===== src/rtl/nibble_serial_adder_ctrl_pkg.sv =====
// Shared definitions for the nibble-serial adder sequencer: slice width,
// FSM state encodings and a counter-width helper.
package nibble_serial_adder_ctrl_pkg;

    localparam int NIB_W = 4;

    typedef enum logic [1:0] {
        ST_IDLE = 2'd0,
        ST_RUN  = 2'd1,
        ST_DONE = 2'd2
    } state_t;

    // Counter width for n passes; a single pass still needs a 1-bit counter.
    function automatic int cnt_width(input int n);
        if (n <= 1) begin
            return 1;
        end else begin
            return $clog2(n);
        end
    endfunction

endpackage


===== src/rtl/nibble_serial_adder_ctrl_if.sv =====
// Operand-request / result bundle between an operand source, the sequencer
// and a result consumer.
interface nibble_serial_adder_ctrl_if #(
    parameter int WIDTH = 16
);
    logic             i_start;
    logic [WIDTH-1:0] i_a;
    logic [WIDTH-1:0] i_b;
    logic             i_cin;
    logic             o_busy;
    logic             o_done;
    logic [WIDTH-1:0] o_sum;
    logic             o_carry_out;

    modport master (
        output i_start, i_a, i_b, i_cin,
        input  o_busy, o_done, o_sum, o_carry_out
    );

    modport slave (
        input  i_start, i_a, i_b, i_cin,
        output o_busy, o_done, o_sum, o_carry_out
    );
endinterface


===== src/rtl/nibble_serial_adder_ctrl_nibble_adder.sv =====
// Combinational 4-bit adder slice; the only arithmetic in the sequencer.
module nibble_adder
    import nibble_serial_adder_ctrl_pkg::*;
(
    input  logic [NIB_W-1:0] i_a,
    input  logic [NIB_W-1:0] i_b,
    input  logic             i_cin,
    output logic [NIB_W-1:0] o_sum,
    output logic             o_cout
);
    // One nibble plus carry, widened by a bit to expose the carry out.
    always_comb begin
        {o_cout, o_sum} = {1'b0, i_a} + {1'b0, i_b} + {{NIB_W{1'b0}}, i_cin};
    end
endmodule


===== src/rtl/nibble_serial_adder_ctrl.sv =====
// WIDTH-bit adder built from one nibble slice reused over WIDTH/4 cycles,
// least-significant nibble first, with a registered inter-nibble carry.
module nibble_serial_adder_ctrl
    import nibble_serial_adder_ctrl_pkg::*;
#(
    parameter int WIDTH = 16
) (
    input  logic                        i_clk,
    input  logic                        i_rst,
    nibble_serial_adder_ctrl_if.slave   bus
);
    localparam int NUM_NIB = WIDTH / NIB_W;
    localparam int CNT_W   = cnt_width(NUM_NIB);
    localparam logic [CNT_W-1:0] LAST_CNT = CNT_W'(NUM_NIB - 1);

    state_t             r_state;
    state_t             w_state_nxt;
    logic [CNT_W-1:0]   r_cnt;
    logic [WIDTH-1:0]   r_a_sh;
    logic [WIDTH-1:0]   r_b_sh;
    logic [WIDTH-1:0]   r_partial;
    logic               r_carry;
    logic [WIDTH-1:0]   r_sum;
    logic               r_carry_out;
    logic               r_busy;
    logic               r_done;

    logic               w_accept;
    logic               w_last;
    logic               w_busy_nxt;
    logic               w_done_nxt;
    logic [NIB_W-1:0]   w_nib_sum;
    logic               w_nib_cout;
    logic [WIDTH-1:0]   w_partial_nxt;

    nibble_adder u_nibble_adder (
        .i_a    (r_a_sh[NIB_W-1:0]),
        .i_b    (r_b_sh[NIB_W-1:0]),
        .i_cin  (r_carry),
        .o_sum  (w_nib_sum),
        .o_cout (w_nib_cout)
    );

    assign w_last = (r_state == ST_RUN) && (r_cnt == LAST_CNT);

    // New nibble enters at the top; after NUM_NIB passes the LS nibble sits at bit 0.
    if (NUM_NIB == 1) begin : g_single
        assign w_partial_nxt = w_nib_sum;
    end else begin : g_multi
        assign w_partial_nxt = {w_nib_sum, r_partial[WIDTH-1:NIB_W]};
    end

    // FSM state register.
    always_ff @(posedge i_clk) begin
        if (i_rst) begin
            r_state <= ST_IDLE;
        end else begin
            r_state <= w_state_nxt;
        end
    end

    // FSM next-state logic; the unused encoding falls back to IDLE.
    always_comb begin
        w_state_nxt = ST_IDLE;
        case (r_state)
            ST_IDLE: w_state_nxt = bus.i_start ? ST_RUN : ST_IDLE;
            ST_RUN:  w_state_nxt = w_last ? ST_DONE : ST_RUN;
            ST_DONE: w_state_nxt = bus.i_start ? ST_RUN : ST_IDLE;
            default: w_state_nxt = ST_IDLE;
        endcase
    end

    // FSM outputs: operand acceptance and next values of the status flags.
    always_comb begin
        w_accept = 1'b0;
        case (r_state)
            ST_IDLE: w_accept = bus.i_start;
            ST_DONE: w_accept = bus.i_start;
            default: w_accept = 1'b0;
        endcase
        w_busy_nxt = (w_state_nxt == ST_RUN);
        w_done_nxt = (w_state_nxt == ST_DONE);
    end

    // Operand shift registers, inter-nibble carry, partial sum and pass counter.
    always_ff @(posedge i_clk) begin
        if (i_rst) begin
            r_a_sh    <= {WIDTH{1'b0}};
            r_b_sh    <= {WIDTH{1'b0}};
            r_partial <= {WIDTH{1'b0}};
            r_carry   <= 1'b0;
            r_cnt     <= {CNT_W{1'b0}};
        end else if (w_accept) begin
            r_a_sh    <= bus.i_a;
            r_b_sh    <= bus.i_b;
            r_partial <= {WIDTH{1'b0}};
            r_carry   <= bus.i_cin;
            r_cnt     <= {CNT_W{1'b0}};
        end else if (r_state == ST_RUN) begin
            r_a_sh    <= r_a_sh >> NIB_W;
            r_b_sh    <= r_b_sh >> NIB_W;
            r_partial <= w_partial_nxt;
            r_carry   <= w_nib_cout;
            r_cnt     <= w_last ? {CNT_W{1'b0}} : r_cnt + CNT_W'(1);
        end else begin
            r_cnt     <= r_cnt;
        end
    end

    // Result and status registers; results only move on the final pass.
    always_ff @(posedge i_clk) begin
        if (i_rst) begin
            r_sum       <= {WIDTH{1'b0}};
            r_carry_out <= 1'b0;
            r_busy      <= 1'b0;
            r_done      <= 1'b0;
        end else begin
            r_busy <= w_busy_nxt;
            r_done <= w_done_nxt;
            if (w_last) begin
                r_sum       <= w_partial_nxt;
                r_carry_out <= w_nib_cout;
            end else begin
                r_sum       <= r_sum;
                r_carry_out <= r_carry_out;
            end
        end
    end

    assign bus.o_busy      = r_busy;
    assign bus.o_done      = r_done;
    assign bus.o_sum       = r_sum;
    assign bus.o_carry_out = r_carry_out;

endmodule


===== src/flat_wrapper.sv =====
// flat-port wrapper written by rule: the top's interface ports become plain ports
module nibble_serial_adder_ctrl_flat import nibble_serial_adder_ctrl_pkg::*;
#(
    parameter int WIDTH = 16
)
  (i_clk, i_rst, bus_i_start, bus_i_a, bus_i_b, bus_i_cin, bus_o_busy, bus_o_done, bus_o_sum, bus_o_carry_out);
  nibble_serial_adder_ctrl_if #(.WIDTH(WIDTH)) bus_i ();
  input  logic i_clk;
  input  logic i_rst;
  input wire logic [$bits(bus_i.i_start)-1:0] bus_i_start;
  input wire logic [$bits(bus_i.i_a)-1:0] bus_i_a;
  input wire logic [$bits(bus_i.i_b)-1:0] bus_i_b;
  input wire logic [$bits(bus_i.i_cin)-1:0] bus_i_cin;
  output wire logic [$bits(bus_i.o_busy)-1:0] bus_o_busy;
  output wire logic [$bits(bus_i.o_done)-1:0] bus_o_done;
  output wire logic [$bits(bus_i.o_sum)-1:0] bus_o_sum;
  output wire logic [$bits(bus_i.o_carry_out)-1:0] bus_o_carry_out;
  assign bus_i.i_start = bus_i_start;
  assign bus_i.i_a = bus_i_a;
  assign bus_i.i_b = bus_i_b;
  assign bus_i.i_cin = bus_i_cin;
  assign bus_o_busy = bus_i.o_busy;
  assign bus_o_done = bus_i.o_done;
  assign bus_o_sum = bus_i.o_sum;
  assign bus_o_carry_out = bus_i.o_carry_out;
  nibble_serial_adder_ctrl #(.WIDTH(WIDTH)) u_core (.i_clk(i_clk), .i_rst(i_rst), .bus(bus_i));
endmodule

===== config.mk =====
export PLATFORM = asap7
export DESIGN_NAME = nibble_serial_adder_ctrl_flat
export DESIGN_NICKNAME = d
export VERILOG_FILES = /design/src/rtl/nibble_serial_adder_ctrl_pkg.sv /design/src/rtl/nibble_serial_adder_ctrl_if.sv /design/src/rtl/nibble_serial_adder_ctrl_nibble_adder.sv /design/src/rtl/nibble_serial_adder_ctrl.sv /design/src/flat_wrapper.sv
export SDC_FILE = /design/constraint.sdc
export NUM_CORES = 1
export LEC_CHECK = 0
export BUFFER_PORTS_ARGS = -buffer_cell BUFx2_ASAP7_75t_R
export CORE_MARGIN = 2
export CORE_UTILIZATION = 51
export CORNER = BC
export DETAILED_ROUTE_END_ITERATION = 7
export HOLD_SLACK_MARGIN = 6.0
export PLACE_DENSITY = 0.87
export SETUP_SLACK_MARGIN = 2.0
export SYNTH_ARGS = -nofsm -noshare
export SYNTH_HDL_FRONTEND = slang
export SYNTH_SLANG_ARGS = --single-unit

===== constraint.sdc =====
# times in ps, capacitances in fF
create_clock -name i_clk -period 200 [get_ports i_clk]
set_clock_uncertainty 5 [all_clocks]
set_input_delay 20 -clock i_clk [delete_from_list [all_inputs] [get_ports i_clk]]
set_output_delay 20 -clock i_clk [all_outputs]
set_load 3 [all_outputs]

==> out/qor.txt, run 1 <==
Sink Count: 66
RSZ-0062 raised after global routing: yes
Arr. time, crit path: 256 ps
Die W: 13.18 um
number of fill cells: 363
sequential cell area: 19.26 um2
top fanout value on the critical path: 2
Die Ht: 13.18 um
Worst-Skew Late Latency: 47 ps
main area contributors after synthesis: DFFHQNx1 45%, OA211x2 8.1%, NAND2x1 7.7%
depth of the CTS H-tree: 3
startpoint types: register
register bit total from synthesis: 66
first-pass GRT wire length: 1546 um
worst-margin pin slew: 64.08 ps
Sw Pwr: 0.2988 mW
achievable frequency: 4484 MHz
drt drc: 0
Tot GR Track Use: 0.06755
most frequent CP cell: FAx1
fin nets: 495
gpl congestion: 0.5400
clock-pin slew on the worst setup and hold paths: 23 ps
Seq pwr share: 0.512
final setup TNS: -58.67 ps
Worst path slowest cell: DFFHQNx1
Final WS setup: -23.01 ps
Unique masters post-synth: 26
CTS tree: done
Yosys top cell area share: 0.4476
std cell rows: 33
DR pass1 iterations: 5
final setup vio count: 5
DRT antenna net count: 0
peak per-stage delay on the critical path: 43 ps
critical path class: reg -> reg
largest net degree at the start of global routing: 35
Overflow after GRT: 0
Power Internal: 0.7817 mW
Final Max Slew Viols: 0
total core area: 81.31 um2
Max transition margin: 0.7998
Clk pwr share: 0.292
Die ar.: 173.7 um2
Sw Ratio: 0.2765
Iteration-0 DRC Markers: 81
Mapped Area: 43.00 um2
Hold Vio Cnt, Final: 0
Lkg Pwr: 34.77 nW
Tmin final: 223.0 ps
worst vdd ir: 0.006699 V
WL M3: 494 um
Max-Cap Viols: 0
vias per cell: 6.493
vias in the first global route: 3250
Avg Cell Area, Syn: 0.1331 um2
M4 routed WL: 97 um
wl on M2: 321 um
HPWL after DPL: 629.6 um
PortBufs: 54
I/O pin count: 55
diode count: 0
CTS max path bufs: 2
failing checks: setup timing
crit-path cells: INVx2 -> FAx1 -> INVx1 -> FAx1 -> FAx1 -> XNOR2x2 -> XNOR2x2 -> AND2x4 -> AO32x1
crit share post-route: 1.115
DR vias: 3422
Routed WL: 971 um
pre-CTS WS: -31.06 ps
PwrDens: 19510 nW/um2
Worst Hold Class: in -> reg
area grow syn2layout: 28.79%
Synth Net Count: 362
root buffer cell: BUFx2
Gate power share: 0.197
outcome: finished, violations left
Worst Path Required: 233 ps
Seq/Total Area, Yosys: 0.4476
area leader, netlist: DFFHQNx1
Multi-input gate area: 19.38 um2
CTS Buf Count: 9
ratio of cells with drive above 1 in the final layout: 0.5098
crit path capture type: register
synth warn: 1
Mapped Cells: 323
Avg WL per Cell: 1.843 um
Starting Density: 0.5288
repair_timing:
item	in CTS	in global routing
gates resized for setup	1	4
endpoints found under the setup margin	4	9
setup buffers	2	2
pin swaps	5	7
endpoints found under the hold margin	33	4
hold buffers	66	4
final cells by class:
type | instances | share of cell area
tap | 66 | 0.03476
inverter | 51 | 0.04134
multi-input combinational | 181 | 0.3499
timing repair buffer | 147 | 0.2006
clock buffer | 15 | 0.02422
sequential | 66 | 0.3478
clock inverter | 1 | 0.001316
registers in the layout, indices dropped and copies added (netlist names):
name and cells:
u_core.bus.o_busy 1, u_core.r_carry 1, u_core.bus.o_sum 16, u_core.r_b_sh 16, u_core.bus.o_carry_out 1, u_core.r_partial 12, u_core.r_a_sh 16, u_core.r_cnt 2
u_core.r_state 1
cell usage in the layout, fill, tap and decap left out, types with 13 or more instances in the layout:
cell,count
OA21x2,23
INVx1,47
DFFHQNx1,65
NOR2x1,19
BUFx3,22
AND3x1,13
OA211x2,30
BUFx2,136
NAND2x1,38
synthesized netlist by cell type:
master,number
AOI211x1,3
BUFx4f,1
INVx1,50
BUFx6f,3
OR3x1,3
INVx2,1
OAI21x1,1
AO21x1,1
AO221x1,11
AND2x4,1
AOI21x1,11
OA211x2,30
NOR2x1,19
OA22x2,1
OR2x2,2
OA21x2,23
MAJx2,2
AO32x1,11
NAND2x1,38
DFFHQNx1,66
AND2x2,6
FAx1,3
XNOR2x2,2
BUFx2,14
BUFx3,7
AND3x1,13
through the flow:
step,hold slack (ps),power [mW],utilization,std cells,area [um2]
final,8.311,1.080,0.6810,527,55.37
after global routing,6.024,1.108,0.6810,527,55.37
after CTS,6.154,1.072,0.6751,522,54.89
after detailed placement,30.92,0.7447,0.5962,438,48.48
after global placement,30.42,0.7415,0.5962,438,48.48
after floorplan,20.18,0.7129,-,323,43.00
layer usage:
metal | vias up | share of wire | track usage
M6 | 0 | 0 | 0
M5 | 0 | 0.059 | 0.03093
M1 | 1344 | - | -
M4 | 64 | 0.10 | 0.02238
M2 | 1778 | 0.33 | 0.1336
M7 | - | 0 | 0
M3 | 236 | 0.51 | 0.1413
worst max-delay path, delay by kind of cell, from the launching register on:
kind / cells / cell delay (ps)
AND/OR/NAND/NOR: 1 / 14
AO/OA/AOI/OAI: 1 / 18
adder cells (fa/ha/maj): 3 / 61
XOR/XNOR: 2 / 51
flip-flops: 1 / 43
buffers and inverters: 2 / 23
power by group through the flow:
stage	logic [mW]	clock network, mW	registers [mW]
after floorplan	0.143	0	0.570
after global placement	0.170	0	0.571
after detailed placement	0.173	0	0.572
after CTS	0.205	0.314	0.553
after global routing	0.221	0.332	0.555
final	0.212	0.315	0.553
kinds of logic (layout without fill, tap and decap cells):
family	Yosys count	count (layout)	synth area share
xor+xnor	2	2	0.007460
flops	66	66	0.4476
buf+inv	76	214	0.1031
fa+ha+maj	5	5	0.02035
compound gates	92	92	0.2533
simple gates	82	82	0.1682
path summary, 6_finish.rpt:
check                           slack [ps]  depth (start not counted)                   end        startpoint
worst max-delay path                   -23                          9  u_core.bus.o_sum[15]  u_core.r_b_sh[0]
worst min-delay path                     8                          4      u_core.r_a_sh[3]        bus_i_a[3]
worst max register to register         -23                          9  u_core.bus.o_sum[15]  u_core.r_b_sh[0]
worst min register to register          32                          1      u_core.r_a_sh[6]  u_core.r_a_sh[6]
Power figures use the tool's default switching activity.
==> run 2: changes to the inputs <==
CORE_UTILIZATION = 53   (was 51)
CTS_BUF_LIST = BUFx4_ASAP7_75t_R BUFx8_ASAP7_75t_R   (was not set)
PLACE_DENSITY = 0.9   (was 0.87)
==> out/qor.txt, run 2 (same netlist as run 1, synthesis figures left out) <==
outcome: finished, violations left (unchanged)
failing checks: setup timing (unchanged)
crit share post-route: 1.110 (was 1.115)
achievable frequency: 4503 MHz (was 4484 MHz)
Arr. time, crit path: 262 ps (was 256 ps)
Routed WL: 976 um (was 971 um)
Tmin final: 222.1 ps (was 223.0 ps)
CTS tree: done (unchanged)
Avg WL per Cell: 1.921 um (was 1.843 um)
HPWL after DPL: 615 um (was 629.6 um)
clock-pin slew on the worst setup and hold paths: 17 ps (was 23 ps)
gpl congestion: 0.5556 (was 0.5400)
DR vias: 3363 (was 3422)
Hold Vio Cnt, Final: 0 (unchanged)
depth of the CTS H-tree: 3 (unchanged)
DR pass1 iterations: 4 (was 5)
Die W: 13.01 um (was 13.18 um)
final setup vio count: 5 (unchanged)
Register-to-Register Path Depth: 9 (unchanged)
Worst Path Required: 240 ps (was 233 ps)
std cell rows: 32 (was 33)
DRT antenna net count: 0 (unchanged)
Starting Density: 0.5585 (was 0.5288)
number of fill cells: 339 (was 363)
worst vdd ir: 0.005100 V (was 0.006699 V)
Die ar.: 169.2 um2 (was 173.7 um2)
I/O pin count: 55 (unchanged)
fin nets: 478 (was 495)
critical path class: reg -> reg (unchanged)
Worst-Skew Late Latency: 46 ps (was 47 ps)
top fanout value on the critical path: 2 (unchanged)
Overflow after GRT: 0 (unchanged)
Final WS setup: -22.06 ps (was -23.01 ps)
vias in the first global route: 3200 (was 3250)
cell area after layout: 54.41 um2 (was 55.37 um2)
Hold Path Stages: 5 (was 4)
WHS: 6.502 ps (was 8.311 ps)
root buffer cell: BUFx4 (was BUFx2)
vias per cell: 6.620 (was 6.493)
Max transition margin: 0.7965 (was 0.7998)
first-pass GRT wire length: 1561 um (was 1546 um)
startpoint types: register (unchanged)
Iteration-0 DRC Markers: 125 (was 81)
ratio of cells with drive above 1 in the final layout: 0.4820 (was 0.5098)
crit path capture type: register (unchanged)
PortBufs: 54 (unchanged)
Sink Count: 66 (unchanged)
drt drc: 0 (unchanged)
Max-Cap Viols: 0 (unchanged)
Die Ht: 13.01 um (was 13.18 um)
CTS max path bufs: 2 (unchanged)
most frequent cells in the layout: 110 x BUFx2, 66 x DFFHQNx1, 50 x INVx1 (was 136 x BUFx2, 65 x DFFHQNx1, 47 x INVx1)
Tot GR Track Use: 0.07177 (was 0.06755)
area grow syn2layout: 26.55% (was 28.79%)
Final Max Slew Viols: 0 (unchanged)
largest net degree at the start of global routing: 35 (unchanged)
total core area: 76.98 um2 (was 81.31 um2)
Worst Hold Class: in -> reg (unchanged)
Lkg Pwr: 34.05 nW (was 34.77 nW)
RSZ-0062 raised after global routing: yes (unchanged)
CTS Buf Count: 9 (unchanged)
commonest non-fill, non-tap cell in the layout: BUFx2 (unchanged)
worst-margin pin slew: 65.14 ps (was 64.08 ps)
PwrDens: 20790 nW/um2 (was 19510 nW/um2)
placed cell areas: 48.45 um2 (was 48.48 um2)
diode count: 0 (unchanged)
## run 2: final timing paths
kind	startpoint	to	slack, ps
max	u_core.r_a_sh[0]	u_core.bus.o_sum[15]	-22
min	bus_i_a[15]	u_core.r_a_sh[15]	7
max reg2reg	u_core.r_a_sh[0]	u_core.bus.o_sum[15]	-22
min reg2reg	u_core.r_a_sh[4]	u_core.r_a_sh[4]	31
## run 2: routing by layer
layer | up-vias | routed length, um | global-route usage
M1 | 1310 | - | -
M2 | 1720 | 321 | 0.1447
M3 | 279 | 482 | 0.1459
M4 | 54 | 109 | 0.02285
M5 | 0 | 63 | 0.03632
M6 | 0 | 0 | 0
M7 | - | 0 | 0
## run 2: metrics by stage
stage / total power, mW / setup slack (ps) / cells / util / setup TNS, ps
detailed placement: 0.7460 / -28.18 / 435 / 0.6294 / -68.14
finish: 1.131 / -22.06 / 508 / 0.7068 / -61.24
global placement: 0.7442 / -26.32 / 435 / 0.6294 / -62.17
global route: 1.156 / -32.34 / 508 / 0.7068 / -106.1
CTS: 1.122 / -26.21 / 504 / 0.7021 / -60.09
floorplan: 0.7129 / -23.60 / 323 / - / -52.88
## run 2: cell type report
type                            count  area (um2)  area share
Clock inverter                      4      0.2916    0.005359
Inverter                           51       2.245     0.04126
Clock buffer                       12       1.443     0.02653
Tap cell                           64       1.866     0.03430
Sequential cell                    66       19.25      0.3537
Multi-Input combinational cell    181       19.38      0.3561
Timing Repair Buffer              130       9.944      0.1827
## run 2: repair_timing
| action | in CTS | in global routing |
|---|---|---|
| hold buffers | 53 | 3 |
| endpoints found under the setup margin | 3 | 5 |
| setup buffers | 0 | 1 |
| pin swaps | 5 | 3 |
| endpoints found under the hold margin | 33 | 3 |
| gates resized for setup | 0 | 1 |
## run 2: critical path, cell delays in order (launching register included)
cell and delay (ps):
DFFHQNx1 41, INVx1 11, FAx1 17, INVx1 13
FAx1 29, FAx1 19, XNOR2x2 25, XNOR2x2 25
AND2x4 13, AO32x1 21
## run 2: report_power, final
group	internal [mW]	total [mW]	switching (mW)	leakage, nW
combinational	0.107	0.206	0.0991	21.9
sequential	0.534	0.555	0.0218	10.8
clock	0.183	0.370	0.186	1.34
==> run 3: changes to the inputs <==
SKIP_CTS_REPAIR_TIMING = 1   (was not set)
SLEW_MARGIN = 20   (was not set)
==> out/qor.txt, run 3 (same netlist as run 1, synthesis figures left out) <==
gpl congestion: 0.5556 (unchanged)
Tot Pwr: 1.125 mW (was 1.131 mW)
worst-margin pin slew: 64.09 ps (was 65.14 ps)
Worst Path Required: 239 ps (was 240 ps)
DRT antenna net count: 0 (unchanged)
DR pass1 iterations: 4 (unchanged)
root buffer cell: BUFx4 (unchanged)
CTS Buf Count: 9 (unchanged)
RSZ-0062 raised after global routing: yes (unchanged)
most frequent cells in the layout: 103 x BUFx2, 66 x DFFHQNx1, 49 x INVx1 (was 110 x BUFx2, 66 x DFFHQNx1, 50 x INVx1)
Hold Vio Cnt, Final: 0 (unchanged)
Worst-Skew Late Latency: 46 ps (about the same)
crit-path cells: INVx1 -> FAx1 -> INVx1 -> FAx1 -> FAx1 -> XNOR2x2 -> XNOR2x2 -> AND2x4 -> AO32x1 (unchanged)
startpoint types: register (unchanged)
clock-pin slew on the worst setup and hold paths: 18 ps (was 17 ps)
Placed Cells incl. Taps: 435 (unchanged)
Max transition margin: 0.7997 (was 0.7965)
failing checks: setup timing (unchanged)
Post-Layout Cell Count: 501 (was 508)
Final WS setup: -22.08 ps (was -22.06 ps)
critical path class: reg -> reg (unchanged)
HPWL after DPL: 615 um (unchanged)
Die Ht: 13.01 um (unchanged)
CTS tree: done (unchanged)
depth of the CTS H-tree: 3 (unchanged)
vias in the first global route: 2832 (was 3200)
I/O pin count: 55 (unchanged)
Levels on crit path: 9 (unchanged)
worst vdd ir: 0.005804 V (was 0.005100 V)
cell area after layout: 53.92 um2 (was 54.41 um2)
placed cell areas: 48.45 um2 (unchanged)
PwrDens: 20870 nW/um2 (was 20790 nW/um2)
top fanout value on the critical path: 2 (unchanged)
std cell rows: 32 (unchanged)
Hold Path Stages: 5 (unchanged)
Crit path max-delay family: adder cells (unchanged)
achievable frequency: 4503 MHz (about the same)
PortBufs: 54 (unchanged)
Worst path slowest cell: DFFHQNx1 (unchanged)
Lkg Pwr: 33.75 nW (was 34.05 nW)
ratio of cells with drive above 1 in the final layout: 0.4760 (was 0.4820)
largest net degree at the start of global routing: 35 (unchanged)
Tot GR Track Use: 0.06155 (was 0.07177)
crit path capture type: register (unchanged)
Tmin final: 222.1 ps (about the same)
Register-to-Register Path Depth: 9 (unchanged)
Max-Cap Viols: 0 (unchanged)
crit share post-route: 1.110 (about the same)
first-pass GRT wire length: 1354 um (was 1561 um)
most frequent CP cell: FAx1 (unchanged)
CTS max path bufs: 2 (unchanged)
area grow syn2layout: 25.40% (was 26.55%)
outcome: finished, violations left (unchanged)
Iteration-0 DRC Markers: 126 (was 125)
vias per cell: 6.461 (was 6.620)
commonest non-fill, non-tap cell in the layout: BUFx2 (unchanged)
Starting Density: 0.5585 (unchanged)
final setup TNS: -53.34 ps (was -61.24 ps)
Arr. time, crit path: 261 ps (was 262 ps)
Routed WL: 915 um (was 976 um)
Avg WL per Cell: 1.826 um (was 1.921 um)
Die ar.: 169.2 um2 (unchanged)
flop-to-flop setup slack: -22 ps (about the same)
final setup vio count: 5 (unchanged)
drt drc: 0 (unchanged)
Overflow after GRT: 0 (unchanged)
Sink Count: 66 (unchanged)
Worst Hold Class: in -> reg (unchanged)
DR vias: 3237 (was 3363)
diode count: 0 (unchanged)
total core area: 76.98 um2 (unchanged)
peak per-stage delay on the critical path: 41 ps (about the same)
Final Max Slew Viols: 0 (unchanged)
Bufs and invs on worst path: 2 (unchanged)
fin nets: 471 (was 478)
Die W: 13.01 um (unchanged)
[run 3: changes by cell type in the layout (fill, tap and decap cells not counted), sizes merged]
cell / before / now
BUF: 142 / 135
[run 3: through the flow]
step	util	hold WS, ps	setup slack [ps]
2_1_floorplan	-	20.18	-23.60
3_3_place_gp	0.6294	30.46	-26.32
3_5_place_dp	0.6294	30.91	-28.18
4_1_cts	0.6519	-15.99	-27.78
5_1_grt	0.7004	5.907	-30.70
6_report	0.7004	6.388	-22.08
[run 3: final timing paths]
path / from / to
worst max-delay path: u_core.r_a_sh[0] / u_core.bus.o_sum[15]
worst min-delay path: bus_i_b[13] / u_core.r_b_sh[13]
worst max register to register: u_core.r_a_sh[0] / u_core.bus.o_sum[15]
worst min register to register: u_core.r_a_sh[4] / u_core.r_a_sh[4]
[run 3: power breakdown]
part / switching (mW) / internal [mW]
combinational: 0.0963 / 0.105
clock: 0.186 / 0.183
sequential: 0.0215 / 0.534
total: 0.303 / 0.822
[run 3: area by class of cell]
type                            instances  area [um2]
Inverter                               51       2.260
Sequential cell                        66       19.25
Timing Repair Buffer                  123       9.433
Tap cell                               64       1.866
Fill cell                             354       23.07
Clock inverter                          4      0.2916
Multi-Input combinational cell        181       19.38
Clock buffer                           12       1.443
[run 3: worst reg2reg max path, delay by kind of cell (launching register included)]
| kind | cells | stage delay (ps) |
|---|---|---|
| flops | 1 | 41 |
| xor+xnor | 2 | 51 |
| simple gates | 1 | 13 |
| fa+ha+maj | 3 | 66 |
| buf+inv | 2 | 24 |
| compound gates | 1 | 21 |
[run 3: layer usage]
metal  global-route usage  up-vias  routed length, um
M5                0.03657        0                 64
M4                0.01975       54                 84
M2                 0.1345     1664                326
M1                      -     1296                  -
M7                      0        -                  0
M3                 0.1121      223                440
M6                      0        0                  0
